This run uses the IHP SG13G2 PDK with a modified .lib file. The gates' delay, capacitance and power values were changed, so the results differ from those of the original IHP SG13G2. The other PDK files (.lef, .gds, wire RC) are unchanged.

**config.mk**
```make
export PLATFORM = ihp-sg13g2
export DESIGN_NAME = dmem_result_reader
export DESIGN_NICKNAME = d
export VERILOG_FILES = /design/src/rtl/dmem_result_reader_pkg.sv /design/src/rtl/dmem_result_reader.sv
export SDC_FILE = /design/constraint.sdc
export NUM_CORES = 1
export LEC_CHECK = 0
export BUFFER_PORTS_ARGS = -buffer_cell sg13g2_buf_4
export CAP_MARGIN = 20
export CELL_PAD_IN_SITES_DETAIL_PLACEMENT = 0
export CELL_PAD_IN_SITES_GLOBAL_PLACEMENT = 1
export CORE_MARGIN = 30
export CORE_UTILIZATION = 38
export CTS_CLUSTER_SIZE = 5
export DETAILED_ROUTE_END_ITERATION = 8
export LIB_FILES = /design/modified/sg13g2_stdcell_typ_1p20V_25C.lib
export PLACE_DENSITY_LB_ADDON = 0.1
export SLEW_MARGIN = 15
export SYNTH_ARGS = -nofsm -noshare
export SYNTH_HDL_FRONTEND = slang
export SYNTH_SLANG_ARGS = --single-unit
export TNS_END_PERCENT = 30
```
**constraint.sdc**
```tcl
create_clock -name clk -period 1.4 [get_ports clk]
set_input_delay 0.28 -clock clk [delete_from_list [all_inputs] [get_ports clk]]
set_output_delay 0.28 -clock clk [all_outputs]
set_load 0.05 [all_outputs]
```
**src/rtl/dmem_result_reader_pkg.sv**
```systemverilog
// Shared types and defaults for dmem_result_reader.
// DMEM_READER_CHECKSUM_EN widens the state encoding to make room for S_CSUM.
package dmem_result_reader_pkg;

`ifdef DMEM_READER_CHECKSUM_EN
  typedef enum logic [2:0] {
    S_IDLE = 3'd0,
    S_READ = 3'd1,
    S_SEND = 3'd2,
    S_FIN  = 3'd3,
    S_CSUM = 3'd4
  } state_t;

  localparam state_t S_TAIL = S_CSUM;
`else
  typedef enum logic [1:0] {
    S_IDLE = 2'd0,
    S_READ = 2'd1,
    S_SEND = 2'd2,
    S_FIN  = 2'd3
  } state_t;

  localparam state_t S_TAIL = S_FIN;
`endif

  localparam logic [31:0] DEF_BASE_ADDR = 32'd80;
  localparam int          DEF_NUM_WORDS = 20;

  // Next word address; wraps modulo 2^32 by construction.
  function automatic logic [31:0] word_step(input logic [31:0] addr);
    return addr + 32'd4;
  endfunction

endpackage

```
**src/rtl/dmem_result_reader.sv**
```systemverilog
// Streams NUM_WORDS words from dmem starting at BASE_ADDR over valid/ready.
// Optional DMEM_READER_CHECKSUM_EN appends a modular-sum word as the last word.
module dmem_result_reader
  import dmem_result_reader_pkg::*;
#(
  parameter logic [31:0] BASE_ADDR = DEF_BASE_ADDR,
  parameter int          NUM_WORDS = DEF_NUM_WORDS,
  parameter int          CNT_W     = 6
) (
  input  logic        clk,
  input  logic        reset,
  input  logic        start,
  output logic [31:0] mem_rd_addr,
  input  logic [31:0] mem_rd_data,
  output logic [31:0] out_data,
  output logic        out_valid,
  input  logic        out_ready,
  output logic        out_last,
  output logic        busy,
  output logic        done
);

  localparam logic [CNT_W-1:0] LAST_IDX = CNT_W'((NUM_WORDS == 0) ? 0 : NUM_WORDS - 1);
  localparam bit               EMPTY    = (NUM_WORDS == 0);

  state_t           state;
  state_t           state_nxt;
  logic [CNT_W-1:0] count;
  logic             accept;
  logic             at_last;

`ifdef DMEM_READER_CHECKSUM_EN
  logic [31:0] sum;
`endif

  assign accept  = out_valid && out_ready;
  assign at_last = (count == LAST_IDX);

  always_ff @(posedge clk) begin
    if (reset) state <= S_IDLE;
    else       state <= state_nxt;
  end

  always_comb begin
    state_nxt = state;
    case (state)
      S_IDLE: if (start) state_nxt = EMPTY ? S_TAIL : S_READ;
      S_READ: state_nxt = S_SEND;
      S_SEND: if (accept) state_nxt = at_last ? S_TAIL : S_READ;
`ifdef DMEM_READER_CHECKSUM_EN
      S_CSUM: if (accept) state_nxt = S_FIN;
`endif
      S_FIN:  state_nxt = S_IDLE;
      default: state_nxt = S_IDLE;
    endcase
  end

  always_ff @(posedge clk) begin
    if (reset) begin
      mem_rd_addr <= BASE_ADDR;
      out_data    <= 32'd0;
      out_valid   <= 1'b0;
      out_last    <= 1'b0;
      busy        <= 1'b0;
      done        <= 1'b0;
      count       <= '0;
`ifdef DMEM_READER_CHECKSUM_EN
      sum         <= 32'd0;
`endif
    end else begin
      done <= 1'b0;
      case (state)
        S_IDLE: begin
          if (start) begin
            busy        <= 1'b1;
            count       <= '0;
            mem_rd_addr <= BASE_ADDR;
`ifdef DMEM_READER_CHECKSUM_EN
            sum <= 32'd0;
            // An empty dump still emits the (zero) checksum word.
            if (EMPTY) begin
              out_data  <= 32'd0;
              out_valid <= 1'b1;
              out_last  <= 1'b1;
            end
`endif
          end
        end
        S_READ: begin
          out_data  <= mem_rd_data;
          out_valid <= 1'b1;
`ifdef DMEM_READER_CHECKSUM_EN
          out_last  <= 1'b0;
          sum       <= sum + mem_rd_data;
`else
          out_last  <= at_last;
`endif
        end
        S_SEND: begin
          if (accept) begin
            out_valid <= 1'b0;
            out_last  <= 1'b0;
            if (!at_last) begin
              count       <= count + CNT_W'(1);
              mem_rd_addr <= word_step(mem_rd_addr);
            end
`ifdef DMEM_READER_CHECKSUM_EN
            else begin
              out_data  <= sum;
              out_valid <= 1'b1;
              out_last  <= 1'b1;
            end
`endif
          end
        end
`ifdef DMEM_READER_CHECKSUM_EN
        S_CSUM: begin
          if (accept) begin
            out_valid <= 1'b0;
            out_last  <= 1'b0;
          end
        end
`endif
        S_FIN: begin
          done <= 1'b1;
          busy <= 1'b0;
        end
        default: ;
      endcase
    end
  end

endmodule
```
**ihp-sg13g2_excerpts/config.mk**
```make
# From ihp-sg13g2/config.mk (excerpt)
# A value set with ?= is a default, which the design's own settings replace.
export DONT_USE_CELLS += \
sg13g2_lgcp_1 \
sg13g2_sighold \
sg13g2_slgcp_1 \
sg13g2_dfrbp_2
export IO_PLACER_V ?= Metal2
export IO_PLACER_H ?= Metal3
export MIN_ROUTING_LAYER    ?= Metal2
export MAX_ROUTING_LAYER    ?= Metal5
```
**ihp-sg13g2_excerpts/tech.lef**
```lef
# From ihp-sg13g2/lef/sg13g2_tech.lef (excerpt)
LAYER Metal2
  TYPE ROUTING ;
  DIRECTION VERTICAL ;
  PITCH 0.48 ;
  WIDTH 0.20 ;
END Metal2
LAYER Metal3
  TYPE ROUTING ;
  DIRECTION HORIZONTAL ;
  PITCH 0.42 ;
  WIDTH 0.20 ;
END Metal3
LAYER Metal4
  TYPE ROUTING ;
  DIRECTION VERTICAL ;
  PITCH 0.48 ;
  WIDTH 0.20 ;
END Metal4
LAYER Metal5
  TYPE ROUTING ;
  DIRECTION HORIZONTAL ;
  PITCH 0.42 ;
  WIDTH 0.20 ;
END Metal5
# From ihp-sg13g2/lef/sg13g2_stdcell.lef (excerpt)
SITE CoreSite
  CLASS CORE ;
  SIZE 0.48 BY 3.78 ;
END CoreSite
```
**ihp-sg13g2_excerpts/setRC.tcl**
```tcl
# From ihp-sg13g2/setRC.tcl (excerpt)
# kohm/um and pF/um, for estimates until the routed wires are extracted.
set_layer_rc -layer Metal2 -resistance 2.53519E-03 -capacitance 1.69121E-04
set_layer_rc -layer Metal3 -resistance 1.54329E-03 -capacitance 1.82832E-04
set_layer_rc -layer Metal4 -resistance 6.31424E-04 -capacitance 1.66454E-04
set_layer_rc -layer Metal5 -resistance 6.84051E-04 -capacitance 8.57431E-05
set_wire_rc -signal -resistance 2.07259E-03 -capacitance 1.73072E-04
set_wire_rc -clock -resistance 2.48603E-03 -capacitance 1.44812E-04
```
**ihp-sg13g2_excerpts/modified/cells.lib**
```liberty
/* modified .lib: these are not the original PDK's values */
/* Excerpt of the modified library that the flow read. Cells: for some kinds of gate, the type with
   the most total area after synthesis (run 1). Some cells of the worst setup path after synthesis
   (run 1) are included. Delay tables are given for some arcs of that path, cut to the rows and
   columns near its slews and loads. Further tables are examples, with their first few index points
   only. Everything else is left out. */
/* /design/modified/sg13g2_stdcell_typ_1p20V_25C.lib (modified) */
library (sg13g2_stdcell_typ_1p20V_25C) {
  delay_model : table_lookup;
  capacitive_load_unit (1,pf);
  leakage_power_unit : "1pW";
  time_unit : "1ns";
  voltage_unit : "1V";
  nom_voltage : 1.2;
  power_lut_template (POWER_7x7ds1) {
    variable_1 : input_transition_time;
    variable_2 : total_output_net_capacitance;
  }
  lu_table_template (TIMING_DELAY_7x7ds1) {
    variable_1 : input_net_transition;
    variable_2 : total_output_net_capacitance;
  }
  power_lut_template (passive_POWER_7x1ds1) {
    variable_1 : input_transition_time;
  }
  cell (sg13g2_a21oi_1) {
    area : 9.072;
    cell_leakage_power : 82.4234;
    pin (Y) {
      direction : "output";
      function : "!((A1*A2)+B1)";
      timing () {
        related_pin : "A1";
        timing_sense : negative_unate;
        timing_type : combinational;
        cell_fall (TIMING_DELAY_7x7ds1) {
          index_1 ("0.0966, 0.174, 0.3294");
          index_2 ("0.001, 0.0234");
          values ( \
            "0.0693189, 0.17805", \
            "0.087735, 0.215368", \
            "0.113246, 0.27447" \
          );
        }
      }
      internal_power () {
        related_pin : "B1";
        rise_power (POWER_7x7ds1) {
          index_1 ("0.0186, 0.0966, 0.174");
          index_2 ("0.001, 0.0234");
          values ( \
            "0.00156539, 0.00187772", \
            "0.0015239, 0.00170401", \
            "0.0016314, 0.00165057" \
          );
        }
      }
    }
    pin (A1) {
      direction : "input";
      capacitance : 0.00349615;
    }
    pin (A2) {
      direction : "input";
      capacitance : 0.00353741;
    }
    pin (B1) {
      direction : "input";
      capacitance : 0.00333882;
    }
  }
  cell (sg13g2_and2_1) {
    area : 9.072;
    cell_leakage_power : 180.269;
    pin (X) {
      direction : "output";
      function : "(A*B)";
    }
    pin (A) {
      direction : "input";
      capacitance : 0.00251713;
    }
    pin (B) {
      direction : "input";
      capacitance : 0.00251076;
    }
  }
  cell (sg13g2_and4_1) {
    area : 14.5152;
    pin (X) {
      direction : "output";
      function : "(A*B*C*D)";
      timing () {
        related_pin : "C";
        timing_sense : positive_unate;
        timing_type : combinational;
        cell_rise (TIMING_DELAY_7x7ds1) {
          index_1 ("0.174, 0.3294");
          index_2 ("0.001, 0.0234, 0.039");
          values ( \
            "0.207828, 0.302639, 0.353668", \
            "0.245875, 0.344222, 0.395647" \
          );
        }
      }
    }
    pin (A) {
      direction : "input";
      capacitance : 0.00234607;
    }
    pin (B) {
      direction : "input";
      capacitance : 0.00247083;
    }
    pin (C) {
      direction : "input";
      capacitance : 0.00246628;
    }
    pin (D) {
      direction : "input";
      capacitance : 0.00247416;
    }
  }
  cell (sg13g2_buf_1) {
    area : 7.2576;
    cell_leakage_power : 150.031;
    pin (X) {
      direction : "output";
      function : "A";
    }
    pin (A) {
      direction : "input";
      capacitance : 0.0028066;
    }
  }
  cell (sg13g2_buf_4) {
    area : 14.5152;
    pin (X) {
      direction : "output";
      function : "A";
      timing () {
        related_pin : "A";
        timing_sense : positive_unate;
        timing_type : combinational;
        cell_fall (TIMING_DELAY_7x7ds1) {
          index_1 ("0.0966, 0.174, 0.3294, 0.6408");
          index_2 ("0.001, 0.0936");
          values ( \
            "0.0848683, 0.140297", \
            "0.105846, 0.163048", \
            "0.135697, 0.197016", \
            "0.175142, 0.244395" \
          );
        }
      }
    }
    pin (A) {
      direction : "input";
      capacitance : 0.00459067;
    }
  }
  cell (sg13g2_dfrbpq_1) {
    area : 48.9888;
    cell_leakage_power : 439.044;
    pin (Q) {
      direction : "output";
      function : "IQ";
      timing () {
        related_pin : "CLK";
        timing_sense : non_unate;
        timing_type : rising_edge;
        cell_rise (TIMING_DELAY_7x7ds1) {
          index_1 ("0.0186, 0.0966");
          index_2 ("0.039, 0.0648");
          values ( \
            "0.275467, 0.350212", \
            "0.315259, 0.389632" \
          );
        }
      }
    }
    pin (CLK) {
      direction : "input";
      capacitance : 0.00240962;
      internal_power () {
        rise_power (passive_POWER_7x1ds1) {
          index_1 ("0.0186, 0.0966");
          values ( \
            "0.00651761, 0.00628969" \
          );
        }
      }
    }
    pin (D) {
      direction : "input";
      capacitance : 0.00123507;
    }
    pin (RESET_B) {
      direction : "input";
      capacitance : 0.00442539;
    }
    ff (IQ,IQN) {
      clear : "RESET_B'";
      clocked_on : "CLK";
      next_state : "D";
    }
  }
  cell (sg13g2_inv_1) {
    area : 5.4432;
    cell_leakage_power : 54.1828;
    pin (Y) {
      direction : "output";
      function : "!(A)";
      timing () {
        related_pin : "A";
        timing_sense : negative_unate;
        timing_type : combinational;
        cell_rise (TIMING_DELAY_7x7ds1) {
          index_1 ("0.0186, 0.0966, 0.174");
          index_2 ("0.001, 0.0234, 0.039");
          values ( \
            "0.0160405, 0.0662196, 0.0999469", \
            "0.0310701, 0.0993556, 0.134427", \
            "0.0385783, 0.125603, 0.164765" \
          );
        }
      }
    }
    pin (A) {
      direction : "input";
      capacitance : 0.00246601;
    }
  }
  cell (sg13g2_mux2_1) {
    area : 18.144;
    cell_leakage_power : 246.339;
    pin (X) {
      direction : "output";
      function : "(!S*A0)+(S*A1)";
      timing () {
        related_pin : "A0";
        timing_sense : positive_unate;
        timing_type : combinational;
        cell_rise (TIMING_DELAY_7x7ds1) {
          index_1 ("0.0186, 0.0966, 0.174");
          index_2 ("0.001, 0.0234, 0.039");
          values ( \
            "0.0583219, 0.110455, 0.143224", \
            "0.0845385, 0.136917, 0.169757", \
            "0.102379, 0.155416, 0.188362" \
          );
        }
      }
    }
    pin (A0) {
      direction : "input";
      capacitance : 0.00233566;
    }
    pin (A1) {
      direction : "input";
      capacitance : 0.00242307;
    }
    pin (S) {
      direction : "input";
      capacitance : 0.00424226;
    }
  }
  cell (sg13g2_nand2_1) {
    area : 7.2576;
    cell_leakage_power : 90.9951;
    pin (Y) {
      direction : "output";
      function : "!(A*B)";
      internal_power () {
        related_pin : "B";
        rise_power (POWER_7x7ds1) {
          index_1 ("0.0186, 0.0966");
          index_2 ("0.001, 0.0234, 0.039");
          values ( \
            "0.00128516, 0.00138236, 0.0013661", \
            "0.00118465, 0.00129268, 0.0012961" \
          );
        }
      }
    }
    pin (A) {
      direction : "input";
      capacitance : 0.00320338;
    }
    pin (B) {
      direction : "input";
      capacitance : 0.00330571;
    }
  }
  cell (sg13g2_nand4_1) {
    area : 10.8864;
    pin (Y) {
      direction : "output";
      function : "!(A*B*C*D)";
      timing () {
        related_pin : "C";
        timing_sense : negative_unate;
        timing_type : combinational;
        cell_fall (TIMING_DELAY_7x7ds1) {
          index_1 ("0.0186, 0.0966");
          index_2 ("0.001, 0.0234, 0.039");
          values ( \
            "0.0776059, 0.251972, 0.372029", \
            "0.102743, 0.28136, 0.401825" \
          );
        }
      }
    }
    pin (A) {
      direction : "input";
      capacitance : 0.00318684;
    }
    pin (B) {
      direction : "input";
      capacitance : 0.00334148;
    }
    pin (C) {
      direction : "input";
      capacitance : 0.00336227;
    }
    pin (D) {
      direction : "input";
      capacitance : 0.00332927;
    }
  }
  cell (sg13g2_nor2_1) {
    area : 7.2576;
    cell_leakage_power : 78.7773;
    pin (Y) {
      direction : "output";
      function : "!(A+B)";
      timing () {
        related_pin : "A";
        timing_sense : negative_unate;
        timing_type : combinational;
        cell_rise (TIMING_DELAY_7x7ds1) {
          index_1 ("0.0186, 0.0966");
          index_2 ("0.001, 0.0234");
          values ( \
            "0.0461427, 0.190209", \
            "0.0721717, 0.224444" \
          );
        }
      }
    }
    pin (A) {
      direction : "input";
      capacitance : 0.00328393;
    }
    pin (B) {
      direction : "input";
      capacitance : 0.00315258;
    }
  }
  cell (sg13g2_o21ai_1) {
    area : 9.072;
    cell_leakage_power : 192.493;
    pin (Y) {
      direction : "output";
      function : "!((A1+A2)*B1)";
      timing () {
        related_pin : "A2";
        timing_sense : negative_unate;
        timing_type : combinational;
        cell_rise (TIMING_DELAY_7x7ds1) {
          index_1 ("0.0186, 0.0966");
          index_2 ("0.001, 0.0234, 0.039");
          values ( \
            "0.0655019, 0.242328, 0.362584", \
            "0.0984451, 0.282231, 0.402882" \
          );
        }
      }
    }
    pin (A1) {
      direction : "input";
      capacitance : 0.0030344;
    }
    pin (A2) {
      direction : "input";
      capacitance : 0.00300654;
    }
    pin (B1) {
      direction : "input";
      capacitance : 0.00288867;
    }
  }
  cell (sg13g2_or3_1) {
    area : 12.7008;
    cell_leakage_power : 124.361;
    pin (X) {
      direction : "output";
      function : "(A+B+C)";
      timing () {
        related_pin : "A";
        timing_sense : positive_unate;
        timing_type : combinational;
        cell_rise (TIMING_DELAY_7x7ds1) {
          index_1 ("0.0186, 0.0966, 0.174");
          index_2 ("0.001, 0.0234, 0.039");
          values ( \
            "0.0451895, 0.0925379, 0.123135", \
            "0.0738094, 0.121434, 0.152003", \
            "0.0932673, 0.141656, 0.172199" \
          );
        }
      }
    }
    pin (A) {
      direction : "input";
      capacitance : 0.00272394;
    }
    pin (B) {
      direction : "input";
      capacitance : 0.00265401;
    }
    pin (C) {
      direction : "input";
      capacitance : 0.00252323;
    }
  }
  cell (sg13g2_tiehi) {
    area : 7.2576;
    cell_leakage_power : 84.1958;
    pin (L_HI) {
      direction : "output";
      function : "1";
    }
  }
  cell (sg13g2_xor2_1) {
    area : 14.5152;
    cell_leakage_power : 164.487;
    pin (X) {
      direction : "output";
      function : "(A^B)";
      timing () {
        related_pin : "A";
        timing_sense : non_unate;
        timing_type : combinational;
        cell_rise (TIMING_DELAY_7x7ds1) {
          index_1 ("0.0186, 0.0966, 0.174");
          index_2 ("0.001, 0.0234");
          values ( \
            "0.0446319, 0.144907", \
            "0.0663781, 0.170063", \
            "0.079686, 0.191239" \
          );
        }
      }
    }
    pin (A) {
      direction : "input";
      capacitance : 0.00482603;
    }
    pin (B) {
      direction : "input";
      capacitance : 0.00431391;
    }
  }
}
```
The following results are with the modified .lib, not the original.
# --- The excerpt's cells in the synthesized netlist (run 1) ---
synth_cell_usage:
  columns: ["lib_cell", "count", "area_um2"]
  rows:
  - ["dfrbpq_1", 74, 3625.2]
  - ["nand2_1", 73, 529.8]
  - ["a21oi_1", 54, 489.9]
  - ["o21ai_1", 21, 190.5]
  - ["nand4_1", 16, 174.2]
  - ["nor2_1", 24, 174.2]
  - ["buf_1", 23, 166.9]
  - ["or3_1", 13, 165.1]
  - ["xor2_1", 10, 145.2]
  - ["and2_1", 12, 108.9]
  - ["and4_1", 5, 72.6]
  - ["mux2_1", 3, 54.4]
  - ["inv_1", 9, 49.0]
  - ["buf_4", 2, 29.0]
  - ["tiehi", 1, 7.3]
  - ["other types (13)", 43, 453.5]
  - ["all cells", 383, 6435.6]

# --- Slew, load and delay along the worst setup path after synthesis (run 1) ---
# OpenSTA, ideal clock, no wires.
synth_launch:
  path_kind: "register to register"
  launch_clk_at_ns: 0.0000
synth_arcs:
  columns: ["lib_cell", "pins", "edge_in_out", "input_transition_ns", "fanout", "output_load_pF", "arc_delay_ns", "t_out_ns"]
  rows:
  - ["dfrbpq_1", "CLK to Q", "rise to rise", 0.0000, 4, 0.0606, 0.3287, 0.3287]
  - ["and4_1", "C to X", "rise to rise", 0.2624, 2, 0.0060, 0.2511, 0.5798]
  - ["and4_1", "D to X", "rise to rise", 0.0629, 1, 0.0048, 0.1899, 0.7698]
  - ["buf_4", "A to X", "rise to rise", 0.0571, 7, 0.0233, 0.0934, 0.8631]
  - ["nand4_1", "C to Y", "rise to fall", 0.0355, 6, 0.0172, 0.2100, 1.0732]
  - ["buf_4", "A to X", "fall to fall", 0.2253, 10, 0.0286, 0.1331, 1.2063]
  - ["o21ai_1", "A2 to Y", "fall to rise", 0.0376, 1, 0.0035, 0.0932, 1.2994]
  - ["a21oi_1", "A1 to Y", "rise to fall", 0.0992, 1, 0.0012, 0.0711, 1.3706]
synth_capture:
  arrival_time_ns: 1.3706
  required_time_ns: 1.2687
  slack_ns: -0.1019

The following results are with the modified .lib, not the original.
==> flow_summary.rst, run 1 <==
.. list-table::
   :header-rows: 1

   * - Metric
     - Value
   * - Outcome
     - finished with violations
   * - Violations in the final reports
     - fanout limit
   * - Length in cells of the worst reg-to-reg path
     - 8
   * - Proportion of power drawn by flip-flops and latches
     - 49.0%
   * - Die width
     - 190 µm
   * - Min-Delay Endpoint
     - out_data[27]
   * - Residual overflow from global routing
     - 0
   * - Most common cell after layout, fill and taps aside
     - sg13g2_buf_4
   * - Number of buffers added to fix hold violations after cts
     - 0
   * - Detailed-routed wire length on Metal4
     - 113 µm
   * - Worst vdd ir
     - 13100 µV
   * - TritonRoute pass-1 iters
     - 4
   * - Measured slew at the worst slew-check pin
     - 197 ps
   * - Critical path endpoint category
     - flip-flop
   * - Class of the most critical setup path
     - flip-flop to flip-flop
   * - Clock latency of the later-clocked register in the worst-skew pair
     - 310 ps
   * - Number of buffer cells added on primary ports
     - 101
   * - Pwr per Cell Area
     - 390 mW/mm²
   * - Clock tree from TritonCTS
     - done
   * - Count of antenna diodes in the layout
     - 0
   * - Cell leakage power
     - 715 nW
   * - Via count of the first global-routing pass
     - 3345
   * - Length of routed Metal3 wiring
     - 6840 µm
   * - Critical Path Source Type
     - flip-flop
   * - Overall power after layout
     - 3.57 mW
   * - Metal2 wire length
     - 7940 µm
   * - Share of final-layout standard cells stronger than drive strength 1
     - 22.0%
   * - Number of DRC markers after the initial detailed-route iteration
     - 106
   * - H-tree depth
     - 4
   * - Cell count after synthesis
     - 383
   * - Wire length of the first global-routing pass
     - 22300 µm
   * - RSZ-0062 raised after global routing
     - false
   * - Worst endpoint required time
     - 1580 ps
   * - Clock transition at the register clock pins on the worst setup and hold paths after CTS
     - 30 ps
   * - Maximum fanout encountered on the critical timing path
     - 8
   * - Number of cells after detailed placement
     - 582
   * - Largest net degree at the start of global routing
     - 17
   * - Data arrival at the endpoint of the critical path
     - 1490 ps
   * - Relative area change from synthesis to final layout
     - 42.3%
   * - Final Hold Slack
     - 122 ps
   * - Area occupied by registers
     - 0.00364 mm²
   * - Clock buffers created by TritonCTS
     - 17
   * - Routed len/inst
     - 24.1 µm
   * - Antenna violations before repair
     - 0
   * - Combinational cell fraction of total power
     - 10.3%
   * - Height of the die
     - 190 µm
   * - Root cell of the clock tree
     - sg13g2_buf_4
   * - Switching power
     - 0.871 mW
   * - Post-synthesis cell type count
     - 28
   * - Sink Count
     - 74
   * - Sequential-to-total area share from yosys stat
     - 56.3%
   * - Hpwl dp
     - 12000 µm
   * - Filler cell count
     - 954
   * - Most used cells in the layout excluding fill and tap cells
     - sg13g2_buf_4, sg13g2_tiehi, sg13g2_nand2_1, sg13g2_dfrbpq_1, sg13g2_a21oi_1
   * - Via count of the routed design
     - 3191
   * - Final weighted congestion of routability-driven global placement
     - 0.541
   * - Pins over their fanout limit
     - 1
   * - Max Clock Freq
     - 761 MHz
   * - Taps Inserted
     - 0
   * - Switching fraction of total power
     - 24.4%
   * - Share of total power in the clock network
     - 40.7%
   * - ANT nets after route
     - 0
   * - Mapped Area
     - 0.00644 mm²
   * - Post-synthesis sequential element count
     - 74
   * - Critical R2R Launch
     - mem_rd_addr[7]
   * - Post-Layout Cell Count
     - 619
   * - CTS max path bufs
     - 2
   * - Residual DRC count
     - 0
   * - Yosys top cell by area
     - sg13g2_dfrbpq_1
   * - Period utilisation layout
     - 93.8%
   * - Portion of synthesized cell area occupied by the leading cell type
     - 56.3%
   * - Via-per-instance ratio
     - 5.16
   * - Yosys warning count
     - 1
   * - Number of cell rows
     - 34
   * - Post-layout nets
     - 642
   * - Overall routing resource usage
     - 5.50%
   * - Max-slew headroom at the worst pin
     - 92.1%
   * - Reg2reg setup slack
     - 90 ps
   * - Placeable core area
     - 0.0167 mm²
   * - Number of cells traversed by the worst hold path
     - 2
   * - Worst hold start
     - reset
   * - Count of max-cap constraint violations
     - 0
   * - Post-Synthesis Mean Instance Area
     - 16.8 µm²
   * - Clock period minus worst slack
     - 1310 ps
   * - Core occupancy in the finished layout
     - 55.0%
   * - Type of the worst min-delay path
     - input pin to flip-flop
   * - Die Outline Area
     - 0.0362 mm²
   * - Finish-stage setup viols
     - 0
   * - Maximum clock skew at final layout
     - 10.3 ps
   * - Biggest area contributors in the synthesized netlist
     - sg13g2_dfrbpq_1, sg13g2_nand2_1, sg13g2_a21oi_1
   * - Final Hold Fails
     - 0
   * - IO Pins
     - 104
   * - P_int
     - 2.70 mW
   * - Area of combinational cells with multiple inputs
     - 0.00257 mm²
   * - Worst reg2reg endpoint
     - mem_rd_addr[26]
   * - Max-slew violation count
     - 0
   * - Ys flop type
     - sg13g2_dfrbpq_1
   * - Total Wirelength
     - 14900 µm
   * - Final sum of negative setup slack
     - 0 ps
   * - Effective utilization at floorplan
     - 38.6%
## timing repair
action | 4_1_cts | 5_1_grt
gates resized for setup | 0 | 3
endpoints found under the setup margin | 0 | 22
setup buffers | 0 | 5
## metrics by stage
stage,cell area [µm²],setup slack (ps)
2_1_floorplan,6990,2.69
3_3_place_gp,8620,101
3_5_place_dp,8620,15.2
4_1_cts,9090,8.02
5_1_grt,9160,0.265
6_report,9160,86.6
## state kept, by name (all words and copies together), names as in the netlist
signal	flops
mem_rd_addr	30
done	1
out_data	32
count	6
state	2
out_valid	1
busy	1
out_last	1
## worst max-delay path: stages (launching register included)
cell,delay [ps]
sg13g2_dfrbpq_2,220
sg13g2_and4_1,200
sg13g2_and4_1,210
sg13g2_buf_2,100
sg13g2_nand4_1,110
sg13g2_buf_2,120
sg13g2_buf_1,70
sg13g2_or3_1,90
sg13g2_a21oi_1,60
## worst max path at each step
| stage | endpoint | slack (ps) | start |
|---|---|---|---|
| CTS | mem_rd_addr[15] | 8 | mem_rd_addr[10] |
| finish | mem_rd_addr[26] | 90 | mem_rd_addr[7] |
| floorplan | mem_rd_addr[21] | 3 | mem_rd_addr[9] |
| detailed placement | mem_rd_addr[15] | 20 | mem_rd_addr[10] |
| global route | mem_rd_addr[27] | 0.3 | mem_rd_addr[7] |
| global placement | mem_rd_addr[12] | 100 | state[1] |
## cell type report
cell class                      count  share of cell area, %
Clock buffer                       17                   4.28
Clock inverter                     15                  0.892
Inverter                            9                  0.535
Multi-Input combinational cell    273                   28.0
Sequential cell                    74                   39.8
Tie cell                           76                   6.02
Timing Repair Buffer              155                   20.5
## cell families after synthesis
| logic type | count (synthesis) | synth area share (%) |
|---|---|---|
| AND/OR/NAND/NOR | 176 | 24.1 |
| AO/OA/AOI/OAI | 81 | 11.8 |
| flip-flops | 74 | 56.3 |
| buffers and inverters | 34 | 3.81 |
| XOR/XNOR | 13 | 2.93 |
| multiplexers | 3 | 0.846 |
| other | 2 | 0.226 |
## power groups by stage
stage,logic (mW),clock network [mW],registers [mW]
after global routing,0.400,1.59,1.75
final,0.366,1.45,1.75
after CTS,0.369,1.51,1.75
after global placement,0.366,0,1.76
after floorplan,0.119,0,1.84
after detailed placement,0.368,0,1.76
## cell usage after synthesis, types with 2 or more instances
| master | n |
|---|---|
| sg13g2_xor2_1 | 10 |
| sg13g2_inv_1 | 9 |
| sg13g2_a21o_1 | 2 |
| sg13g2_xnor2_1 | 3 |
| sg13g2_nand2_1 | 73 |
| sg13g2_mux2_1 | 3 |
| sg13g2_and3_1 | 3 |
| sg13g2_and4_1 | 5 |
| sg13g2_buf_1 | 23 |
| sg13g2_dfrbpq_1 | 74 |
| sg13g2_buf_4 | 2 |
| sg13g2_nand2b_1 | 6 |
| sg13g2_a22oi_1 | 2 |
| sg13g2_a21oi_1 | 54 |
| sg13g2_and2_1 | 12 |
| sg13g2_nand3b_1 | 4 |
| sg13g2_nor2_1 | 24 |
| sg13g2_or3_1 | 13 |
| sg13g2_nand4_1 | 16 |
| sg13g2_nor2b_1 | 4 |
| sg13g2_nand3_1 | 14 |
| sg13g2_o21ai_1 | 21 |
## per-layer routing
metal | GRT usage (%) | up-vias | share of wire [%]
Metal1 | - | 1747 | -
Metal2 | 13.2 | 1419 | 53
Metal3 | 9.18 | 25 | 46
Metal4 | 0 | 0 | 0.76
Metal5 | 0 | - | 0
No activity file was read; power rests on OpenSTA's default activity.
==> inputs of run 2 (changes only) <==
--- a/config.mk
+++ b/config.mk
@@ -5,12 +5,13 @@
 export SDC_FILE = /design/constraint.sdc
 export NUM_CORES = 1
 export LEC_CHECK = 0
+export ABC_AREA = 1
 export BUFFER_PORTS_ARGS = -buffer_cell sg13g2_buf_4
 export CAP_MARGIN = 20
 export CELL_PAD_IN_SITES_DETAIL_PLACEMENT = 0
 export CELL_PAD_IN_SITES_GLOBAL_PLACEMENT = 1
 export CORE_MARGIN = 30
-export CORE_UTILIZATION = 38
+export CORE_UTILIZATION = 37
 export CTS_CLUSTER_SIZE = 5
 export DETAILED_ROUTE_END_ITERATION = 8
 export LIB_FILES = /design/modified/sg13g2_stdcell_typ_1p20V_25C.lib
The following results are with the modified .lib, not the original.
==> run 2 against run 1 <==
  * The run still ends with fanout limit unresolved
  * Worst hold slack lost 14 ps
  * Via count down 1.6%
  * Design area increased by 1.6%
  * Sequential power is essentially flat
  * Setup slack worse by 60 ps
  * Count of clock-buffer cells in the layout unchanged
  * Fmax shrank 4.4%
  * Sequential share of layout area decreased by 0.55 points
  * Area after synthesis shrank 3.5%
  * Power up 4.6%
  * Sequential cell count unchanged
  * Highest routed layer unchanged
==> flow_summary.rst, run 2 <==
.. list-table::
   :header-rows: 1

   * - Metric
     - Value
   * - Number of cells after detailed placement
     - 625 (+7.4%)
   * - Relative area change from synthesis to final layout
     - 49.7%
   * - Yosys warning count
     - 1 (unchanged)
   * - Period utilisation layout
     - 98.1% (+4.3 points)
   * - Largest registers
     - out_data x32, mem_rd_addr x30, count x6
   * - Maximum clock skew at final layout
     - 8.29 ps (-2.05 ps)
   * - Post-synthesis cell type count
     - 28 (unchanged)
   * - Fraction of synthesized cell area in xor and xnor cells
     - 0.234% (-2.7 points)
   * - Largest net degree at the start of global routing
     - 17 (unchanged)
   * - Class of the most critical setup path
     - flip-flop to flip-flop
   * - Pins over their fanout limit
     - 1 (unchanged)
   * - TritonRoute pass-1 iters
     - 4 (unchanged)
   * - Detailed-routed wire length on Metal4
     - 84 µm (-26%)
   * - Residual DRC count
     - 0 (unchanged)
   * - Worst reg2reg endpoint
     - mem_rd_addr[27]
   * - Critical R2R Launch
     - state[1]
   * - Ys flop type
     - sg13g2_dfrbpq_1
   * - Post-synthesis sequential element count
     - 74 (unchanged)
   * - Total Wirelength
     - 14200 µm (-4.9%)
   * - Most used cells in the layout excluding fill and tap cells
     - sg13g2_buf_4, sg13g2_inv_1, sg13g2_tiehi, sg13g2_dfrbpq_1, sg13g2_a21oi_1
   * - Mapped Area
     - 0.00621 mm² (-3.5%)
   * - Sequential-to-total area share from yosys stat
     - 58.4% (+2.0 points)
   * - Worst vdd ir
     - 9220 µV (-30%)
   * - Height of the die
     - 190 µm (-0.31%)
   * - Post-Synthesis Mean Instance Area
     - 15.5 µm² (-7.8%)
   * - Number of DRC markers after the initial detailed-route iteration
     - 121 (+14%)
   * - Min-Delay Endpoint
     - busy
   * - Count of antenna diodes in the layout
     - 0 (unchanged)
   * - Critical path endpoint category
     - flip-flop
   * - CTS max path bufs
     - 2 (unchanged)
   * - Taps Inserted
     - 0 (unchanged)
   * - Die Outline Area
     - 0.0359 mm² (-0.61%)
   * - Cell with the most instances after synthesis
     - sg13g2_inv_1
   * - Worst endpoint required time
     - 1590 ps (about the same)
   * - Largest family of logic cells by synthesized area
     - compound AO/OA/AOI/OAI gates
   * - Post-Layout Cell Count
     - 665 (+7.4%)
   * - Max Clock Freq
     - 728 MHz (-4.4%)
   * - Via count of the first global-routing pass
     - 3350 (+0.15%)
   * - Wire length of the first global-routing pass
     - 21700 µm (-2.6%)
   * - Pwr per Cell Area
     - 401 mW/mm² (+3.0%)
   * - Clock latency of the later-clocked register in the worst-skew pair
     - 310 ps (about the same)
   * - H-tree depth
     - 4 (unchanged)
   * - Metal2 wire length
     - 7570 µm (-4.6%)
   * - Post-layout nets
     - 688 (+7.2%)
   * - Clock transition at the register clock pins on the worst setup and hold paths after CTS
     - 30 ps (about the same)
   * - Via-per-instance ratio
     - 4.72 (-8.4%)
   * - Number of cells traversed by the worst hold path
     - 2 (unchanged)
   * - Outcome
     - finished with violations
   * - Clock buffers created by TritonCTS
     - 17 (unchanged)
   * - Maximum fanout encountered on the critical timing path
     - 4 (-4)
   * - Clock period minus worst slack
     - 1370 ps (+60.4 ps)
   * - Data arrival at the endpoint of the critical path
     - 1560 ps (+70 ps)
   * - Type of the worst min-delay path
     - input pin to flip-flop
   * - ANT nets after route
     - 0 (unchanged)
   * - Length of routed Metal3 wiring
     - 6500 µm (-4.9%)
   * - Final weighted congestion of routability-driven global placement
     - 0.553 (+2.3%)
   * - Share of final-layout standard cells stronger than drive strength 1
     - 25.1% (+3.1 points)
   * - Length in cells of the worst reg-to-reg path
     - 13 (+5)
   * - Root cell of the clock tree
     - sg13g2_buf_4
   * - Final Hold Fails
     - 0 (unchanged)
   * - Overall routing resource usage
     - 5.38% (-0.11 points)
   * - Max reg flops
     - 32 (unchanged)
   * - RSZ-0062 raised after global routing
     - true
   * - Mux share of post-synthesis cell area
     - 0% (-0.85 points)
   * - Effective utilization at floorplan
     - 37.4% (-1.2 points)
   * - Max-slew violation count
     - 0 (unchanged)
   * - Finish-stage setup viols
     - 0 (unchanged)
   * - Total placed instance area
     - 0.00870 mm² (+0.91%)
   * - Commonest cells in the synthesized netlist
     - sg13g2_inv_1, sg13g2_dfrbpq_1, sg13g2_a21oi_1
   * - Cell count after synthesis
     - 401 (+4.7%)
   * - Reg2reg setup slack
     - 30 ps (-60 ps)
   * - Simple-gate portion of the synthesized area
     - 15.7% (-8.4 points)
   * - Residual overflow from global routing
     - 0 (unchanged)
   * - Worst hold start
     - reset
   * - Routed len/inst
     - 21.3 µm (-11%)
   * - Biggest area contributors in the synthesized netlist
     - sg13g2_dfrbpq_1, sg13g2_a21oi_1, sg13g2_inv_1
   * - Sink Count
     - 74 (unchanged)
   * - Number of cell rows
     - 34 (unchanged)
   * - Critical Path Source Type
     - flip-flop
   * - Violations in the final reports
     - fanout limit
   * - Max-slew headroom at the worst pin
     - 85.3% (-6.8 points)
   * - Clock tree from TritonCTS
     - done
   * - Yosys top cell by area
     - sg13g2_dfrbpq_1
   * - Register with the most flip-flops
     - out_data
   * - Measured slew at the worst slew-check pin
     - 369 ps (+171 ps)
   * - Via count of the routed design
     - 3139 (-1.6%)
   * - IO Pins
     - 104 (unchanged)
   * - Portion of synthesized cell area occupied by the leading cell type
     - 58.4% (+2.0 points)
   * - Most common cell after layout, fill and taps aside
     - sg13g2_buf_4
   * - Cell leakage power
     - 702 nW (-1.8%)
   * - Antenna violations before repair
     - 0 (unchanged)
   * - Fraction of the mapped netlist area in compound gates
     - 15.9% (+4.2 points)
   * - Final cell area excluding filler cells
     - 0.00930 mm² (+1.6%)
   * - Uppermost signal routing layer after detailed routing
     - Metal4
   * - Die width
     - 190 µm (-0.31%)
   * - Hpwl dp
     - 11600 µm (-3.0%)
   * - Placeable core area
     - 0.0166 mm² (-0.37%)
   * - Count of max-cap constraint violations
     - 0 (unchanged)
   * - Number of buffer cells added on primary ports
     - 101 (unchanged)
## run 2: cell count changes in the layout (fill, tap and decap cells not counted), moves of 9 or more
cell and change:
sg13g2_inv_1 +76, sg13g2_nand2_1 -31, sg13g2_and2_1 -12, sg13g2_o21ai_1 +21, sg13g2_xor2_1 -9, sg13g2_or3_1 -13, sg13g2_nand4_1 -11
## run 2: layer usage
| metal | GRT usage (%) | vias up |
|---|---|---|
| Metal1 | - | 1782 |
| Metal5 | 0 | - |
| Metal2 | 12.8 | 1335 |
| Metal3 | 9.10 | 22 |
| Metal4 | 0 | 0 |
## run 2: cells by family (layout without fill, tap and decap cells)
logic type / after synthesis / after routing
AOI/OAI and AO/OA: 106 / 106
xor gates and xnor gates: 1 / 1
buffers and inverters: 103 / 293
DFF: 74 / 74
other: 2 / 76
and+or+nand+nor: 115 / 115
## run 2: worst max-delay path, stage by stage, from the launching register on
cell and delay [ps]:
sg13g2_dfrbpq_2 200, sg13g2_inv_4 30, sg13g2_nor2_2 40, sg13g2_buf_2 70
sg13g2_nand3_1 60, sg13g2_nand4_1 120, sg13g2_buf_2 90, sg13g2_or4_1 120
sg13g2_or4_1 130, sg13g2_nor2b_2 70, sg13g2_buf_1 100, sg13g2_nand4_1 110
sg13g2_nand2_1 70, sg13g2_nor2b_2 40
## run 2: repair_timing
action,4_1_cts,5_1_grt
setup endpoints to repair,0,10
hold buffers,0,0
resized for setup,0,18
setup buffers,0,8
## run 2: how the worst max path moves through the flow
| stage | start | to | slack (ps) | cells past startpoint |
|---|---|---|---|---|
| floorplan | out_valid | mem_rd_addr[27] | -70 | 10 |
| global placement | out_ready | mem_rd_addr[27] | -70 | 12 |
| detailed placement | out_ready | mem_rd_addr[27] | -110 | 12 |
| CTS | state[1] | mem_rd_addr[27] | 10 | 12 |
| global route | mem_rd_addr[5] | mem_rd_addr[27] | -80 | 11 |
| finish | state[1] | mem_rd_addr[27] | 30 | 13 |
## run 2: cell type report
cell class | count | area, µm²
Clock buffer | 17 | 392
Clock inverter | 15 | 81.6
Fill cell | 945 | 7300
Inverter | 87 | 481
Multi-Input combinational cell | 222 | 2030
Sequential cell | 74 | 3650
Tie cell | 76 | 552
Timing Repair Buffer | 174 | 2110
## run 2: where the power goes
part,internal [mW],total (mW),switching (mW)
combinational,0.190,0.506,0.316
clock,0.843,1.44,0.598
sequential,1.75,1.78,0.0332
## run 2: per-stage QoR
step | worst slack [ps] | TNS, ps | hold slack, ps | total power, mW | utilization, %
6_report | 26.2 | 0 | 108 | 3.73 | 56.0
5_1_grt | -80.5 | -285 | 87.2 | 3.91 | 56.0
4_1_cts | 9.68 | 0 | 94.7 | 3.79 | 55.3
3_5_place_dp | -113 | -442 | 302 | 2.30 | 52.4
3_3_place_gp | -70.2 | -265 | 288 | 2.30 | 52.4
2_1_floorplan | -70.5 | -137 | 276 | 2.06 | -
